<file path="src/rtl/breakout_pkg.sv">
// rtl/breakout_pkg.sv - shared Breakout screen geometry and paddle state encoding
package breakout_pkg;

    localparam int SCREEN_W = 640;
    localparam int PADDLE_W = 64;
    localparam int X_W      = 10;

    typedef enum logic [1:0] {
        IDLE   = 2'd0,
        MOVE_L = 2'd1,
        MOVE_R = 2'd2
    } paddle_state_e;

endpackage

</file>
<file path="src/rtl/paddle_ctrl_if.sv">
// rtl/paddle_ctrl_if.sv - keyboard-level inputs and paddle outputs of paddle_ctrl
interface paddle_ctrl_if #(
    parameter int X_W = breakout_pkg::X_W
);
    logic           frame_tick;
    logic           move_left;
    logic           move_right;
    logic           other_in;
    logic [3:0]     level;
    logic [X_W-1:0] paddle_x;
    logic           moving;
    logic           dir;
    logic           launch;

    modport master (
        output frame_tick, move_left, move_right, other_in, level,
        input  paddle_x, moving, dir, launch
    );

    modport slave (
        input  frame_tick, move_left, move_right, other_in, level,
        output paddle_x, moving, dir, launch
    );
endinterface

</file>
<file path="src/rtl/sync2.sv">
// rtl/sync2.sv - two-flop synchronizer, parameterized width
module sync2 #(
    parameter int WIDTH = 1
) (
    input  logic             clk,
    input  logic             rst,
    input  logic [WIDTH-1:0] d_i,
    output logic [WIDTH-1:0] q_o
);
    logic [WIDTH-1:0] meta_q;
    logic [WIDTH-1:0] sync_q;

    always_ff @(posedge clk) begin
        if (rst) begin
            meta_q <= '0;
            sync_q <= '0;
        end else begin
            meta_q <= d_i;
            sync_q <= meta_q;
        end
    end

    assign q_o = sync_q;
endmodule

</file>
<file path="src/rtl/paddle_ctrl.sv">
// rtl/paddle_ctrl.sv - frame-rate paddle position with hold-to-accelerate and launch pulse
module paddle_ctrl #(
    parameter int SCREEN_W     = breakout_pkg::SCREEN_W,
    parameter int PADDLE_W     = breakout_pkg::PADDLE_W,
    parameter int X_W          = breakout_pkg::X_W,
    parameter int BASE_STEP    = 2,
    parameter int ACCEL_FRAMES = 8,
    parameter int MAX_BONUS    = 4,
    parameter int MAX_STEP     = 12
) (
    input  logic          clk,
    input  logic          rst,
    paddle_ctrl_if.slave  bus
);
    import breakout_pkg::*;

    localparam int HW = $clog2(ACCEL_FRAMES) + 1;
    localparam int BW = $clog2(MAX_BONUS) + 1;
    localparam logic [X_W-1:0] X_MAX = X_W'(SCREEN_W - PADDLE_W);
    localparam logic [X_W-1:0] X_RST = X_W'((SCREEN_W - PADDLE_W) / 2);

    logic [2:0]     raw_keys;
    logic [2:0]     syn;
    paddle_state_e  state_q, state_d;
    logic [HW-1:0]  hold_q, hold_d;
    logic [BW-1:0]  bonus_q, bonus_d;
    logic [X_W-1:0] x_q, x_d;
    logic           moving_q, moving_d;
    logic           dir_q, dir_d;
    logic           launch_q, launch_d;
    logic           other_prev_q;
    logic [4:0]     step_raw, step;
    logic [X_W:0]   sum;

    assign raw_keys = {bus.other_in, bus.move_right, bus.move_left};

    sync2 #(.WIDTH(3)) u_sync (
        .clk (clk),
        .rst (rst),
        .d_i (raw_keys),
        .q_o (syn)
    );

    always_comb begin
        state_d = IDLE;
        if (syn[0] ^ syn[1]) begin
            state_d = syn[0] ? MOVE_L : MOVE_R;
        end

        // Counters belong to the state being entered; a tick on a change edge is not counted.
        hold_d  = hold_q;
        bonus_d = bonus_q;
        if (state_d != state_q || state_q == IDLE) begin
            hold_d  = '0;
            bonus_d = '0;
        end else if (bus.frame_tick) begin
            if (hold_q == HW'(ACCEL_FRAMES - 1)) begin
                hold_d = '0;
                if (bonus_q != BW'(MAX_BONUS)) begin
                    bonus_d = bonus_q + 1'b1;
                end
            end else begin
                hold_d = hold_q + 1'b1;
            end
        end

        step_raw = 5'(BASE_STEP) + {1'b0, bus.level} + 5'(bonus_q);
        step     = (step_raw > 5'(MAX_STEP)) ? 5'(MAX_STEP) : step_raw;
        sum      = {1'b0, x_q} + (X_W+1)'(step);

        x_d = x_q;
        if (bus.frame_tick) begin
            case (state_q)
                MOVE_L:  x_d = (x_q < X_W'(step)) ? '0 : x_q - X_W'(step);
                MOVE_R:  x_d = (sum > {1'b0, X_MAX}) ? X_MAX : sum[X_W-1:0];
                default: x_d = x_q;
            endcase
        end

        moving_d = (state_d != IDLE);
        dir_d    = dir_q;
        if (state_d == MOVE_R) begin
            dir_d = 1'b1;
        end else if (state_d == MOVE_L) begin
            dir_d = 1'b0;
        end

        launch_d = syn[2] & ~other_prev_q;
    end

    always_ff @(posedge clk) begin
        if (rst) begin
            state_q      <= IDLE;
            hold_q       <= '0;
            bonus_q      <= '0;
            x_q          <= X_RST;
            moving_q     <= 1'b0;
            dir_q        <= 1'b0;
            launch_q     <= 1'b0;
            other_prev_q <= 1'b0;
        end else begin
            state_q      <= state_d;
            hold_q       <= hold_d;
            bonus_q      <= bonus_d;
            x_q          <= x_d;
            moving_q     <= moving_d;
            dir_q        <= dir_d;
            launch_q     <= launch_d;
            other_prev_q <= syn[2];
        end
    end

    assign bus.paddle_x = x_q;
    assign bus.moving   = moving_q;
    assign bus.dir      = dir_q;
    assign bus.launch   = launch_q;
endmodule

</file>
<file path="src/flat_wrapper.sv">
// flat-port wrapper written by rule: the top's interface ports become plain ports
module paddle_ctrl_flat import breakout_pkg::*;
#(
    parameter int SCREEN_W     = breakout_pkg::SCREEN_W,
    parameter int PADDLE_W     = breakout_pkg::PADDLE_W,
    parameter int X_W          = breakout_pkg::X_W,
    parameter int BASE_STEP    = 2,
    parameter int ACCEL_FRAMES = 8,
    parameter int MAX_BONUS    = 4,
    parameter int MAX_STEP     = 12
)
  (clk, rst, bus_frame_tick, bus_move_left, bus_move_right, bus_other_in, bus_level, bus_paddle_x, bus_moving, bus_dir, bus_launch);
  paddle_ctrl_if #(.X_W(X_W)) bus_i ();
  input  logic clk;
  input  logic rst;
  input wire logic [$bits(bus_i.frame_tick)-1:0] bus_frame_tick;
  input wire logic [$bits(bus_i.move_left)-1:0] bus_move_left;
  input wire logic [$bits(bus_i.move_right)-1:0] bus_move_right;
  input wire logic [$bits(bus_i.other_in)-1:0] bus_other_in;
  input wire logic [$bits(bus_i.level)-1:0] bus_level;
  output wire logic [$bits(bus_i.paddle_x)-1:0] bus_paddle_x;
  output wire logic [$bits(bus_i.moving)-1:0] bus_moving;
  output wire logic [$bits(bus_i.dir)-1:0] bus_dir;
  output wire logic [$bits(bus_i.launch)-1:0] bus_launch;
  assign bus_i.frame_tick = bus_frame_tick;
  assign bus_i.move_left = bus_move_left;
  assign bus_i.move_right = bus_move_right;
  assign bus_i.other_in = bus_other_in;
  assign bus_i.level = bus_level;
  assign bus_paddle_x = bus_i.paddle_x;
  assign bus_moving = bus_i.moving;
  assign bus_dir = bus_i.dir;
  assign bus_launch = bus_i.launch;
  paddle_ctrl #(.SCREEN_W(SCREEN_W), .PADDLE_W(PADDLE_W), .X_W(X_W), .BASE_STEP(BASE_STEP), .ACCEL_FRAMES(ACCEL_FRAMES), .MAX_BONUS(MAX_BONUS), .MAX_STEP(MAX_STEP)) u_core (.clk(clk), .rst(rst), .bus(bus_i));
endmodule
</file>
<file path="config.mk">
export PLATFORM = asap7
export DESIGN_NAME = paddle_ctrl_flat
export DESIGN_NICKNAME = d
export VERILOG_FILES = /design/src/rtl/breakout_pkg.sv /design/src/rtl/paddle_ctrl_if.sv /design/src/rtl/sync2.sv /design/src/rtl/paddle_ctrl.sv /design/src/flat_wrapper.sv
export SDC_FILE = /design/constraint.sdc
export NUM_CORES = 1
export LEC_CHECK = 0
export BUFFER_PORTS_ARGS = -buffer_cell BUFx4_ASAP7_75t_R
export CORE_ASPECT_RATIO = 0.9
export CORE_MARGIN = 2
export CORE_UTILIZATION = 60
export CORNER = TC
export DETAILED_ROUTE_END_ITERATION = 10
export PLACE_DENSITY = 0.81
export SLEW_MARGIN = 25
export SYNTH_ARGS = -nofsm -noshare
export SYNTH_HDL_FRONTEND = slang
export SYNTH_SLANG_ARGS = --single-unit
</file>
<file path="constraint.sdc">
# times in ps, capacitances in fF
create_clock -name clk -period 2050 [get_ports clk]
set_input_delay 615 -clock clk [delete_from_list [all_inputs] [get_ports clk]]
set_output_delay 615 -clock clk [all_outputs]
set_load 5 [all_outputs]
</file>
<file path="asap7_excerpts/config.mk">
# Excerpt of asap7/config.mk
# A value set with ?= is a default, which the design's own settings replace.
export DONT_USE_CELLS          = *x1p*_ASAP7* *xp*_ASAP7*
export DONT_USE_CELLS          += SDF* ICG*
export PLACE_DENSITY ?= 0.60
export MIN_ROUTING_LAYER       ?= M2
export MIN_CLK_ROUTING_LAYER   ?= M4
export MAX_ROUTING_LAYER       ?= M7
</file>
<file path="asap7_excerpts/tech.lef">
# Excerpt of asap7/lef/asap7_tech_1x_201209.lef
LAYER M1
  TYPE ROUTING ;
  DIRECTION VERTICAL ;
  PITCH 0.036 ;
  WIDTH 0.018 ;
END M1
LAYER M2
  TYPE ROUTING ;
  DIRECTION HORIZONTAL ;
  WIDTH 0.018 ;
  PITCH 0.045 0.036 ;
END M2
LAYER M3
  TYPE ROUTING ;
  DIRECTION VERTICAL ;
  PITCH 0.036 ;
  WIDTH 0.018 ;
END M3
LAYER M4
  TYPE ROUTING ;
  DIRECTION HORIZONTAL ;
  PITCH 0.048 ;
  WIDTH 0.024 ;
END M4
LAYER M5
  TYPE ROUTING ;
  DIRECTION VERTICAL ;
  PITCH 0.048 ;
  WIDTH 0.024 ;
END M5
LAYER M6
  TYPE ROUTING ;
  DIRECTION HORIZONTAL ;
  PITCH 0.064 ;
  WIDTH 0.032 ;
END M6
LAYER M7
  TYPE ROUTING ;
  DIRECTION VERTICAL ;
  PITCH 0.064 ;
  WIDTH 0.032 ;
  TYPE ROUTING ;
  DIRECTION VERTICAL ;
END M7
# Excerpt of asap7/lef/asap7sc7p5t_28_R_1x_220121a.lef
SITE asap7sc7p5t
  CLASS CORE ;
  SIZE 0.054 BY 0.270 ;
END asap7sc7p5t
</file>
<file path="asap7_excerpts/setRC.tcl">
# Excerpt of asap7/setRC.tcl
# Resistance in kohm and capacitance in fF, per um of wire. Final timing uses extracted values instead.
set_layer_rc -layer M2 -resistance 4.62311E-02 -capacitance 1.84542E-01
set_layer_rc -layer M3 -resistance 3.63251E-02 -capacitance 1.53955E-01
set_layer_rc -layer M4 -resistance 2.03083E-02 -capacitance 1.89434E-01
set_layer_rc -layer M5 -resistance 1.93005E-02 -capacitance 1.71593E-01
set_layer_rc -layer M6 -resistance 1.18619E-02 -capacitance 1.76146E-01
set_layer_rc -layer M7 -resistance 1.25311E-02 -capacitance 1.47030E-01
set_wire_rc -signal -resistance 3.23151E-02 -capacitance 1.73323E-01
set_wire_rc -clock -resistance 5.13971E-02 -capacitance 1.44549E-01
</file>
<file path="asap7_excerpts/cells.lib">
/* Parts of the Liberty data used for synthesis and timing (excerpt, values as in the source).
   Cells: for some kinds of gate, the type with the most instances after synthesis. It also covers
   part of the worst setup path after layout. Delay tables are given for some arcs of that path.
   Where several tables fit an arc's edges, the slowest sets its delay; tables that set no delay on
   this path are left out. All files have the units and conditions of the first. Everything else is
   left out. */
/* asap7/lib/NLDM/asap7sc7p5t_AO_RVT_TT_nldm_211120.lib.gz */
library (asap7sc7p5t_AO_RVT_TT_nldm_211120) {
  delay_model : table_lookup;
  capacitive_load_unit (1,ff);
  leakage_power_unit : "1pW";
  time_unit : "1ps";
  voltage_unit : "1V";
  nom_temperature : 25;
  nom_voltage : 0.7;
  operating_conditions (PVT_0P7V_25C) {
    process : 1;
    temperature : 25;
    voltage : 0.7;
  }
  cell (AO21x1_ASAP7_75t_R) {
    area : 0.08748;
    leakage_power () {
      value : 121.333;
    }
    pin (Y) {
      direction : output;
      function : "(A1 * A2) + (B)";
      max_capacitance : 46.08;
    }
    pin (A1) {
      direction : input;
      capacitance : 0.556025;
    }
    pin (A2) {
      direction : input;
      capacitance : 0.57002;
    }
    pin (B) {
      direction : input;
      capacitance : 0.570737;
    }
  }
}
/* asap7/lib/NLDM/asap7sc7p5t_INVBUF_RVT_TT_nldm_220122.lib.gz */
library (asap7sc7p5t_INVBUF_RVT_TT_nldm_211120) {
  lu_table_template (delay_template_7x7_x1) {
    variable_1 : input_net_transition;
    variable_2 : total_output_net_capacitance;
  }
  cell (INVx1_ASAP7_75t_R) {
    area : 0.04374;
    leakage_power () {
      value : 51.1588;
    }
    pin (Y) {
      direction : output;
      function : "!A";
      max_capacitance : 46.08;
      timing () {
        related_pin : "A";
        timing_sense : negative_unate;
        timing_type : combinational;
        cell_fall (delay_template_7x7_x1) {
          index_1 ("5, 10, 20, 40, 80, 160, 320");
          index_2 ("0.72, 1.44, 2.88, 5.76, 11.52, 23.04, 46.08");
          values ( \
            "6.00518, 8.39622, 13.0781, 22.4237, 41.1426, 78.379, 153.031", \
            "7.71302, 10.1596, 14.8368, 24.1492, 42.761, 80.0613, 154.617", \
            "10.1061, 13.3743, 18.4017, 27.697, 46.399, 83.5346, 158.105", \
            "13.269, 17.8226, 24.5832, 35.049, 53.655, 90.7296, 165.181", \
            "17.3575, 23.7179, 33.1966, 47.1425, 68.0362, 105.158, 179.514", \
            "22.5185, 31.2389, 44.3655, 63.7283, 92.1292, 134.491, 208.906", \
            "28.6074, 40.4989, 58.5851, 85.3283, 124.678, 182.428, 267.697" \
          );
        }
      }
    }
    pin (A) {
      direction : input;
      capacitance : 0.619928;
    }
  }
}
/* asap7/lib/NLDM/asap7sc7p5t_OA_RVT_TT_nldm_211120.lib.gz */
library (asap7sc7p5t_OA_RVT_TT_nldm_211120) {
  cell (OA21x2_ASAP7_75t_R) {
    area : 0.10206;
    leakage_power () {
      value : 177.822;
    }
    pin (Y) {
      direction : output;
      function : "(A1 * B) + (A2 * B)";
      max_capacitance : 92.16;
    }
    pin (A1) {
      direction : input;
      capacitance : 0.554684;
    }
    pin (A2) {
      direction : input;
      capacitance : 0.584891;
    }
    pin (B) {
      direction : input;
      capacitance : 0.572654;
    }
  }
}
/* asap7/lib/NLDM/asap7sc7p5t_SEQ_RVT_TT_nldm_220123.lib */
library (asap7sc7p5t_SEQ_RVT_TT_nldm_220123) {
  cell (DFFHQNx1_ASAP7_75t_R) {
    area : 0.2916;
    leakage_power () {
      value : 229.737;
    }
    pin (QN) {
      direction : output;
      function : "IQN";
      max_capacitance : 46.08;
    }
    pin (CLK) {
      direction : input;
      capacitance : 0.474736;
    }
    pin (D) {
      direction : input;
      capacitance : 0.558822;
    }
    ff (IQN,IQNN) {
      clocked_on : "CLK";
      next_state : "!D";
    }
  }
}
/* asap7/lib/NLDM/asap7sc7p5t_SIMPLE_RVT_TT_nldm_211120.lib.gz */
library (asap7sc7p5t_SIMPLE_RVT_TT_nldm_211120) {
  lu_table_template (delay_template_7x7_x1) {
    variable_1 : input_net_transition;
    variable_2 : total_output_net_capacitance;
  }
  cell (AND2x2_ASAP7_75t_R) {
    area : 0.08748;
    leakage_power () {
      value : 149.786;
    }
    pin (Y) {
      direction : output;
      function : "(A * B)";
      max_capacitance : 92.16;
    }
    pin (A) {
      direction : input;
      capacitance : 0.483326;
    }
    pin (B) {
      direction : input;
      capacitance : 0.526322;
    }
  }
  cell (MAJx2_ASAP7_75t_R) {
    area : 0.13122;
    pin (Y) {
      direction : output;
      function : "(A * B) + (A * C) + (B * C)";
      max_capacitance : 92.16;
      timing () {
        related_pin : "C";
        timing_sense : positive_unate;
        timing_type : combinational;
        when : "(!A * B)";
        cell_fall (delay_template_7x7_x1) {
          index_1 ("5, 10, 20, 40, 80, 160, 320");
          index_2 ("1.44, 2.88, 5.76, 11.52, 23.04, 46.08, 92.16");
          values ( \
            "27.1026, 30.654, 36.5086, 46.7065, 65.8418, 103.434, 178.365", \
            "28.7274, 32.2831, 38.1369, 48.3379, 67.4714, 105.066, 179.999", \
            "31.6061, 35.1627, 41.0159, 51.2183, 70.3566, 107.958, 182.889", \
            "36.8218, 40.3671, 46.2383, 56.4334, 75.5673, 113.171, 188.101", \
            "44.6411, 48.3506, 54.463, 64.8294, 84.0649, 121.66, 196.604", \
            "55.4399, 59.5234, 65.8787, 76.5576, 95.9765, 133.694, 208.677", \
            "70.453, 75.0153, 81.9651, 93.1067, 112.764, 150.518, 225.639" \
          );
        }
      }
    }
    pin (A) {
      direction : input;
      capacitance : 0.597618;
    }
    pin (B) {
      direction : input;
      capacitance : 1.12771;
    }
    pin (C) {
      direction : input;
      capacitance : 0.95901;
    }
  }
  cell (NAND2x1_ASAP7_75t_R) {
    area : 0.08748;
    pin (Y) {
      direction : output;
      function : "(!A) + (!B)";
      max_capacitance : 46.08;
      timing () {
        related_pin : "B";
        timing_sense : negative_unate;
        timing_type : combinational;
        cell_rise (delay_template_7x7_x1) {
          index_1 ("5, 10, 20, 40, 80, 160, 320");
          index_2 ("0.72, 1.44, 2.88, 5.76, 11.52, 23.04, 46.08");
          values ( \
            "8.419, 11.4826, 17.3441, 28.825, 51.5979, 97.0323, 187.847", \
            "10.162, 13.1686, 19.0423, 30.5922, 53.3917, 98.8044, 189.635", \
            "13.3084, 16.7799, 22.6515, 34.1504, 57.0868, 102.469, 193.251", \
            "17.7759, 22.5123, 29.8862, 41.8162, 64.6018, 110.272, 200.694", \
            "24.1527, 30.6965, 40.686, 55.8825, 79.3889, 124.63, 215.237", \
            "33.4962, 42.2914, 56.0224, 77.1194, 108.249, 155.287, 246.146", \
            "47.5216, 58.9688, 78.0247, 106.629, 149.89, 212.137, 307.112" \
          );
        }
      }
    }
    pin (A) {
      direction : input;
      capacitance : 0.990183;
    }
    pin (B) {
      direction : input;
      capacitance : 0.990331;
    }
  }
}
</file>
Yosys cells after proc, flatten, opt, wreduce, memory -nomap -nowiden
Index checks and enable logic that the tools add are counted.

cells by class
  add/subtract/negate cells = 6
  equal/unequal tests = 7
  muxes and demuxes = 9
  shift-type cells = 0
  magnitude comparators = 3
  $mul = 0
  divide/modulo/power cells = 0
  bitwise gates (word level) = 3
  reduce and logical (&&, ||, !) cells = 8

operators with widths
  kind                                                                    count
  10-bit 2-to-1 mux                                                       2
  10-bit case mux with 2 select lines                                     1
  10-bit by 5-bit adder with 11-bit output                                1
  11-bit by 10-bit > comparator with 1-bit output, second input constant  1
  10-bit by 5-bit less-than comparator with 1-bit output                  1
  10-bit by 5-bit subtractor with 10-bit output                           1
  2-bit nonzero test                                                      3
  2-bit by 4-bit adder with 5-bit output, first input constant            1
  5-bit by 3-bit adder with 5-bit output                                  1
  5-bit by 4-bit > comparator with 1-bit output, second input constant    1
  5-bit 2-to-1 mux                                                        1
  4-bit by 1-bit adder with 4-bit output, second input constant           1
  2-bit by 1-bit equality test with 1-bit output, second input constant   2
  2-bit equality test, second input constant                              2
  4-bit by 3-bit equality test with 1-bit output, second input constant   1
  2-bit 2-to-1 mux                                                        2
  4-bit 2-to-1 mux                                                        1
  3-bit by 1-bit adder with 3-bit output, second input constant           1
  3-bit != test, second input constant                                    1
  3-bit AND reduction                                                     1
  2-bit logical NOT                                                       1
  1-bit 2-to-1 mux                                                        2
  2-bit != test                                                           1
  2-bit AND reduction                                                     1
  5 further kinds                                                         5

storage, ports and cells
  word-level logic and storage cells = 46
  memories = 0
  bits in writable memories = 0
  bits of input ports = 10
  memory bits (read-only) = 0
  register bits = 29
  bits in latches = 0

Depth between registers and ports, before layout
  word-level depth = 8
  gate-level depth with buffers = 19

Modules after synthesis
A second synthesis with hierarchy kept.

second synthesis, totals
  cell total of the unflattened synthesis = 237
  area, all modules = 29.583 um2

modules (own cells, without submodules)
  module       seq. area each (um2)  area an instance (um2)  times used  cells an instance
  paddle_ctrl  6.707                 26.929                  1           221
  sync2        1.750                 2.654                   1           16

Least setup slack after synthesis
OpenSTA, ideal clock, no wires.

  kind = input -> register
  from = input port bus_level[1]
  to = register u_core.x_q[5], in the netlist u_core.bus.paddle_x[5]
  cell stages on the path = 18
  required time = 2028.9 ps
  library setup time = 21.1 ps
  arrival time = 1183.7 ps
  slack = 845.2 ps
  cell sequence = XOR2x1 -> NAND3x1 -> INVx1 -> FAx1 -> INVx1 -> FAx1 -> OA21x2 -> AND2x2 -> NAND2x1 -> FAx1 -> INVx1 -> NAND2x1 -> MAJx2 -> OA211x2 -> AO32x1 -> OA211x2 -> AO22x1 -> AOI21x1

between the ends
  cells in the longest elaborated chain, start to end = 8
  elaborated cells between the ends (all ways) = 11
  those cells by class = 4 x add/sub; 3 x order compare; 4 x mux

ends and longest elaborated chain
  element                                          line                source
  from (decl)                                      flat_wrapper.sv:20  input wire logic [$bits(bus_i.level)-1:0] bus_level;
  2-bit by 4-bit adder with 5-bit output (*)       paddle_ctrl.sv:67   step_raw = 5'(BASE_STEP) + {1'b0, bus.level} + 5'(bonus_q);
  5-bit by 3-bit adder with 5-bit output (*)       paddle_ctrl.sv:67
  5-bit by 4-bit > comparator with 1-bit output    paddle_ctrl.sv:68   step = (step_raw > 5'(MAX_STEP)) ? 5'(MAX_STEP) : step_raw;
  5-bit 2-to-1 mux (*)                             paddle_ctrl.sv:68
  10-bit by 5-bit adder with 11-bit output         paddle_ctrl.sv:69   sum = {1'b0, x_q} + (X_W+1)'(step);
  11-bit by 10-bit > comparator with 1-bit output  paddle_ctrl.sv:75   MOVE_R: x_d = (sum > {1'b0, X_MAX}) ? X_MAX : sum[X_W-1:0];
  10-bit 2-to-1 mux                                paddle_ctrl.sv:75
  10-bit case mux with 2 select lines (*)          paddle_ctrl.sv:73   case (state_q)
  to (signal assigned)                             paddle_ctrl.sv:96   x_q <= X_RST;
  to (signal assigned)                             paddle_ctrl.sv:105  x_q <= x_d;
  to (decl)                                        paddle_ctrl.sv:27   logic [X_W-1:0] x_q, x_d;

Every way passes the cells marked *; elsewhere a longest branch is shown, timed or not.
A chain may end at the register's enable or synchronous reset.

Worst setup path after layout
Same ends and word-level chain as after synthesis.

Use of the excerpt's cells after synthesis
cells by type
  library cell      count  area of all instances (um2)
  DFFHQNx1          29     8.456
  INVx1             29     1.268
  OA21x2            19     1.939
  AND2x2            18     1.575
  AO21x1            11     0.962
  NAND2x1           9      0.787
  MAJx2             2      0.262
  other types (29)  113    13.647
  total             230    28.898

Worst setup path after layout, arc by arc
With extracted wires. A load is pins plus wire; the timer also models wire resistance, so a delay can differ from the table's value at that load.

start of the path
  kind = input -> register
  arrival at the input port = 615.0 ps

arcs
  library cell  pins       edge in and out  input wire delay (ps)  input transition (ps)  fanout  output load (fF)  cell delay (ps)
  BUFx4         A -> Y     fall -> fall     0.0                    0.1                    2       2.27              23.8
  XOR2x1        B -> Y     fall -> fall     0.3                    12.0                   3       2.62              28.8
  NAND3x1       C -> Y     fall -> rise     0.2                    29.1                   2       1.35              25.6
  INVx1         A -> Y     rise -> fall     0.1                    27.3                   1       2.03              17.3
  FAx1          B -> CON   fall -> rise     0.1                    20.3                   1       0.67              24.8
  INVx1         A -> Y     rise -> fall     0.0                    34.0                   1       1.53              16.8
  FAx1          CI -> CON  fall -> rise     0.1                    18.6                   8       6.75              70.3
  FAx1          CON -> SN  rise -> fall     0.0                    136.9                  6       4.96              65.3
  OA21x2        A1 -> Y    fall -> fall     0.5                    146.8                  4       2.44              50.1
  AND2x2        A -> Y     fall -> fall     0.2                    18.9                   3       3.68              29.5
  NAND2x1       B -> Y     fall -> rise     0.2                    17.8                   2       2.67              20.8
  FAx1          CI -> CON  rise -> fall     0.4                    35.3                   2       1.32              27.3
  INVx1         A -> Y     fall -> rise     0.1                    35.7                   3       3.73              30.0
  NAND2x1       B -> Y     rise -> fall     0.2                    40.4                   1       1.01              14.5
  MAJx2         C -> Y     fall -> fall     0.1                    29.6                   3       2.16              35.8
  OA211x2       A2 -> Y    fall -> fall     0.1                    15.6                   4       2.85              38.3
  AO32x1        A3 -> Y    fall -> fall     0.2                    20.4                   7       4.84              49.7
  OA211x2       A1 -> Y    fall -> fall     0.6                    40.8                   2       1.11              39.5
  AO22x1        B1 -> Y    fall -> fall     0.1                    15.2                   1       1.02              29.2
  AOI21x1       A2 -> Y    fall -> rise     0.0                    14.3                   1       0.64              12.3

end of the path
  arrival time = 1268.5 ps
  required time = 2087.0 ps
  slack = 818.5 ps

==> results.txt <==
The total half-perimeter wirelength after legalization and detailed placement came out at 408 um. The starting density of the core came out at 0.643. The setup check on the worst reg-to-reg path leaves a slack of 1318 ps.

Between clock sinks in the finished design, the worst skew comes to 4.76 ps. After routing, the total negative slack on setup checks comes to 0 ps. The tightest hold margin came out at 45.4 ps. The core area is 44.9 um^2. The antenna violation net count after detailed routing came out at 0. STA classifies the critical path startpoint as an input port.

The M3 routed wirelength is 240 um. The run finished with clean final reports. The hold buffer count at cts came out at 0. The slowest stage of the critical path is the FAx1_ASAP7_75t_R cell. The biggest fanout along the worst timing path is 8. The mean number of vias per cell is 6.81.

The number of storage elements in the synthesis netlist came out at 29. The terminus of the critical flop-to-flop path is u_core.bus.paddle_x[5]. The kind of end point of the critical path is a flop. The normalized max-slew margin came out at 0.398.

TritonCTS created 5 clock buffers. The number of standard-cell rows in the floorplan is 23. The maximum buffer depth of the clock tree came out at 2.

Wire segments on M4 add up to 56 um in the final route. The mean cell area of the mapped netlist came out at 0.126 um^2. The top-level I/O count is 23. The maximum ir drop on the vdd rail is 0.394 mV. The post-synthesis cell area came out at 28.9 um^2. The post-route total power is 0.0415 mW. The number of max-cap violations came out at 0. For hold timing, the worst endpoint is u_core.u_sync.q_o[1]. The number of distinct library cells after synthesis is 36. The die span in y came out at 10.6 um.

The sequential element share of the synthesized area came out at 0.293. The routed design could run at a clock period as short as 1232 ps. The number of max-slew violations in the final report is 0. Dividing total power by cell area gives a power density of 1270 nW/um^2.

Timing analysis after detailed placement gives a worst setup slack of 763 ps. TritonCTS built the clock tree. The launching point of the worst reg2reg path is u_core.bonus_q[1]. The worst hold path stage count came out at 1. The net count of the finished layout is 266. Wires add up to 514 um. The number of global-route vias before repair is 1,850. Leaving out fill and tap cells, the most frequent cells in the layout are 29 x INVx1_ASAP7_75t_R, 29 x DFFHQNx1_ASAP7_75t_R, 22 x BUFx4_ASAP7_75t_R.

The width of the die is 11.3 um. The number of antenna diodes is 0. The routed layout has 2,029 vias.

The critical path is of the input port to flop type. The critical path required time is 2087 ps. The count of mapped cells out of synthesis came out at 230. The fraction of layout instances using a drive strength above 1 came out at 0.429. The depth of the worst register-to-register path is 18. The post-cts resize count is 0. The violation count after the first detailed-route iteration came out at 54. The standby leakage power is 31.3 nW. Setup repair after global routing left no endpoint under its margin. The arrival time at the worst endpoint came out at 1269 ps. The full die area came out at 120 um^2. In the global route stage, overall resource usage came out at 0.0533. The fmax is 812 MHz. The first-pass GRT wire length is 831 um. Counting every net in the synthesized netlist gives 245. The total count of hold-check failures in the final report came out at 0. The worst hold path belongs to the class flop to flop. The total iterations of the first detailed-routing run came out at 4. The detailed-route wire length per cell came out at 1.72 um. The layout has 247 filler cells. Relative to the synthesized area, the layout overhead comes to 13.3%.

The M2 wire length is 204 um. The largest net degree at the start of global routing came out at 14. The area occupied by multi-input gates is 18.3 um^2. The actual slew at the worst max-slew pin is 193 ps.

Clock tree synthesis found a total of 29 sinks. The setup violation total in the final timing report is 0. Traced cell by cell, the critical path runs through BUFx4, XOR2x1, NAND3x1, INVx1, FAx1, INVx1, FAx1, OA21x2, AND2x2, NAND2x1, FAx1, INVx1, NAND2x1, MAJx2, OA211x2, AO32x1, OA211x2, AO22x1, AOI21x1.

The final period utilization is 0.601. The count of port buffers added during placement is 22. The tree is rooted in a BUFx2_ASAP7_75t_R. The global-route congestion overflow total came out at 0. In this run the number of H-tree levels came out at 2.

The startpoint identified for the worst hold timing path is u_core.u_sync.meta_q[1]. The final weighted congestion in routability-driven placement came out at 0.552. The number of remaining DRC errors came out at 0. The clock latency at the later pin of the worst-skew pair came out at 52 ps. After clock tree synthesis, the clock-pin slew on the worst setup and hold paths is 33 ps. The area taken by flip-flops and latches came out at 8.46 um^2. The number of warnings printed during yosys synthesis is 1. Setup slack closes at 818 ps. The final core utilization came out at 0.729. The number of setup buffers added after CTS is 0.

On the worst path, the slowest cell contributes a delay of 136 ps.
[power breakdown]
group / total (mW) / switching (mW) / internal, mW
Sequential: 0.0175 / 0.000403 / 0.0171
Clock: 0.0151 / 0.00665 / 0.00839
Combinational: 0.00891 / 0.00467 / 0.00421
[cells in the mapped netlist]
| master | count | area (um^2) |
|---|---|---|
| NOR3x1_ASAP7_75t_R | 3 | 0.481 |
| AOI211x1_ASAP7_75t_R | 4 | 0.700 |
| OA31x2_ASAP7_75t_R | 3 | 0.656 |
| DFFHQNx1_ASAP7_75t_R | 29 | 8.46 |
| INVx2_ASAP7_75t_R | 3 | 0.175 |
| AND4x2_ASAP7_75t_R | 1 | 0.117 |
| AO32x1_ASAP7_75t_R | 1 | 0.117 |
| NAND2x1_ASAP7_75t_R | 9 | 0.787 |
| AO21x1_ASAP7_75t_R | 11 | 0.962 |
| AND2x2_ASAP7_75t_R | 18 | 1.57 |
| XOR2x1_ASAP7_75t_R | 2 | 0.350 |
| AO22x1_ASAP7_75t_R | 2 | 0.262 |
| OR3x1_ASAP7_75t_R | 7 | 0.612 |
| XOR2x2_ASAP7_75t_R | 2 | 0.321 |
| MAJx2_ASAP7_75t_R | 2 | 0.262 |
| AOI21x1_ASAP7_75t_R | 8 | 0.933 |
| BUFx6f_ASAP7_75t_R | 2 | 0.292 |
| OA211x2_ASAP7_75t_R | 13 | 1.52 |
| OA21x2_ASAP7_75t_R | 19 | 1.94 |
| AND5x1_ASAP7_75t_R | 1 | 0.117 |
| OR2x2_ASAP7_75t_R | 5 | 0.437 |
| OA33x2_ASAP7_75t_R | 1 | 0.146 |
| AND3x2_ASAP7_75t_R | 2 | 0.204 |
| NAND3x1_ASAP7_75t_R | 1 | 0.160 |
| OR4x1_ASAP7_75t_R | 1 | 0.102 |
| AND4x1_ASAP7_75t_R | 2 | 0.204 |
| NOR2x1_ASAP7_75t_R | 11 | 0.962 |
| OR5x1_ASAP7_75t_R | 1 | 0.117 |
| FAx1_ASAP7_75t_R | 5 | 1.02 |
| AND3x1_ASAP7_75t_R | 9 | 0.787 |
| AND2x4_ASAP7_75t_R | 1 | 0.146 |
| BUFx2_ASAP7_75t_R | 6 | 0.437 |
| OAI21x1_ASAP7_75t_R | 7 | 0.816 |
| INVx1_ASAP7_75t_R | 29 | 1.27 |
| XNOR2x2_ASAP7_75t_R | 8 | 1.28 |
| XNOR2x1_ASAP7_75t_R | 1 | 0.175 |
[logic make-up after synthesis]
kind of cell	Yosys count	share of synthesized area
compound gates	69	0.279
xor+xnor	13	0.0737
fa+ha+maj	7	0.0444
buf+inv	40	0.0752
flops	29	0.293
simple gates	72	0.236
[worst max-delay path by stage]
stage,cells past startpoint,to,from
2_1_floorplan,18,u_core.bus.paddle_x[5],bus_level[1]
3_3_place_gp,19,u_core.bus.paddle_x[5],bus_level[1]
3_5_place_dp,19,u_core.bus.paddle_x[5],bus_level[1]
4_1_cts,19,u_core.bus.paddle_x[5],bus_level[1]
5_1_grt,19,u_core.bus.paddle_x[5],bus_level[1]
6_report,19,u_core.bus.paddle_x[5],bus_level[1]
[per-stage QoR]
stage          cell area (um^2)  cells
2_1_floorplan              28.9    230
3_3_place_gp               31.8    290
3_5_place_dp               31.8    290
4_1_cts                    32.7    298
5_1_grt                    32.7    298
6_report                   32.7    298
[metal layers]
layer | GRT usage | share of wire | vias up
M1 | - | - | 809
M2 | 0.117 | 0.40 | 1089
M3 | 0.104 | 0.47 | 112
M4 | 0.0252 | 0.11 | 19
M5 | 0.0139 | 0.027 | 0
M6 | 0 | 0 | 0
M7 | 0 | 0 | -
[critical path: cells and delay by family]
kind / cells / cell delay, ps
AO/OA/AOI/OAI: 6 / 219
XOR/XNOR: 1 / 29
adder cells (fa/ha/maj): 4 / 224
buffers and inverters: 4 / 88
AND/OR/NAND/NOR: 4 / 90
[state kept, by name (all words and copies together), names as in the netlist]
name,cells
u_core.bonus_q,3
u_core.bus.dir,1
u_core.bus.launch,1
u_core.bus.moving,1
u_core.bus.paddle_x,10
u_core.hold_q,4
u_core.other_prev_q,1
u_core.state_q,2
u_core.u_sync.meta_q,3
u_core.u_sync.q_o,3
[area by class of cell]
class,count,area share
multi-input cells,161,0.558
well taps,46,0.0410
repair buffers,22,0.0686
clock inverters,1,0.00223
flip-flops and latches,29,0.258
inverters,32,0.0441
clock buffers,7,0.0280
No activity file was read; power rests on OpenSTA's default activity.
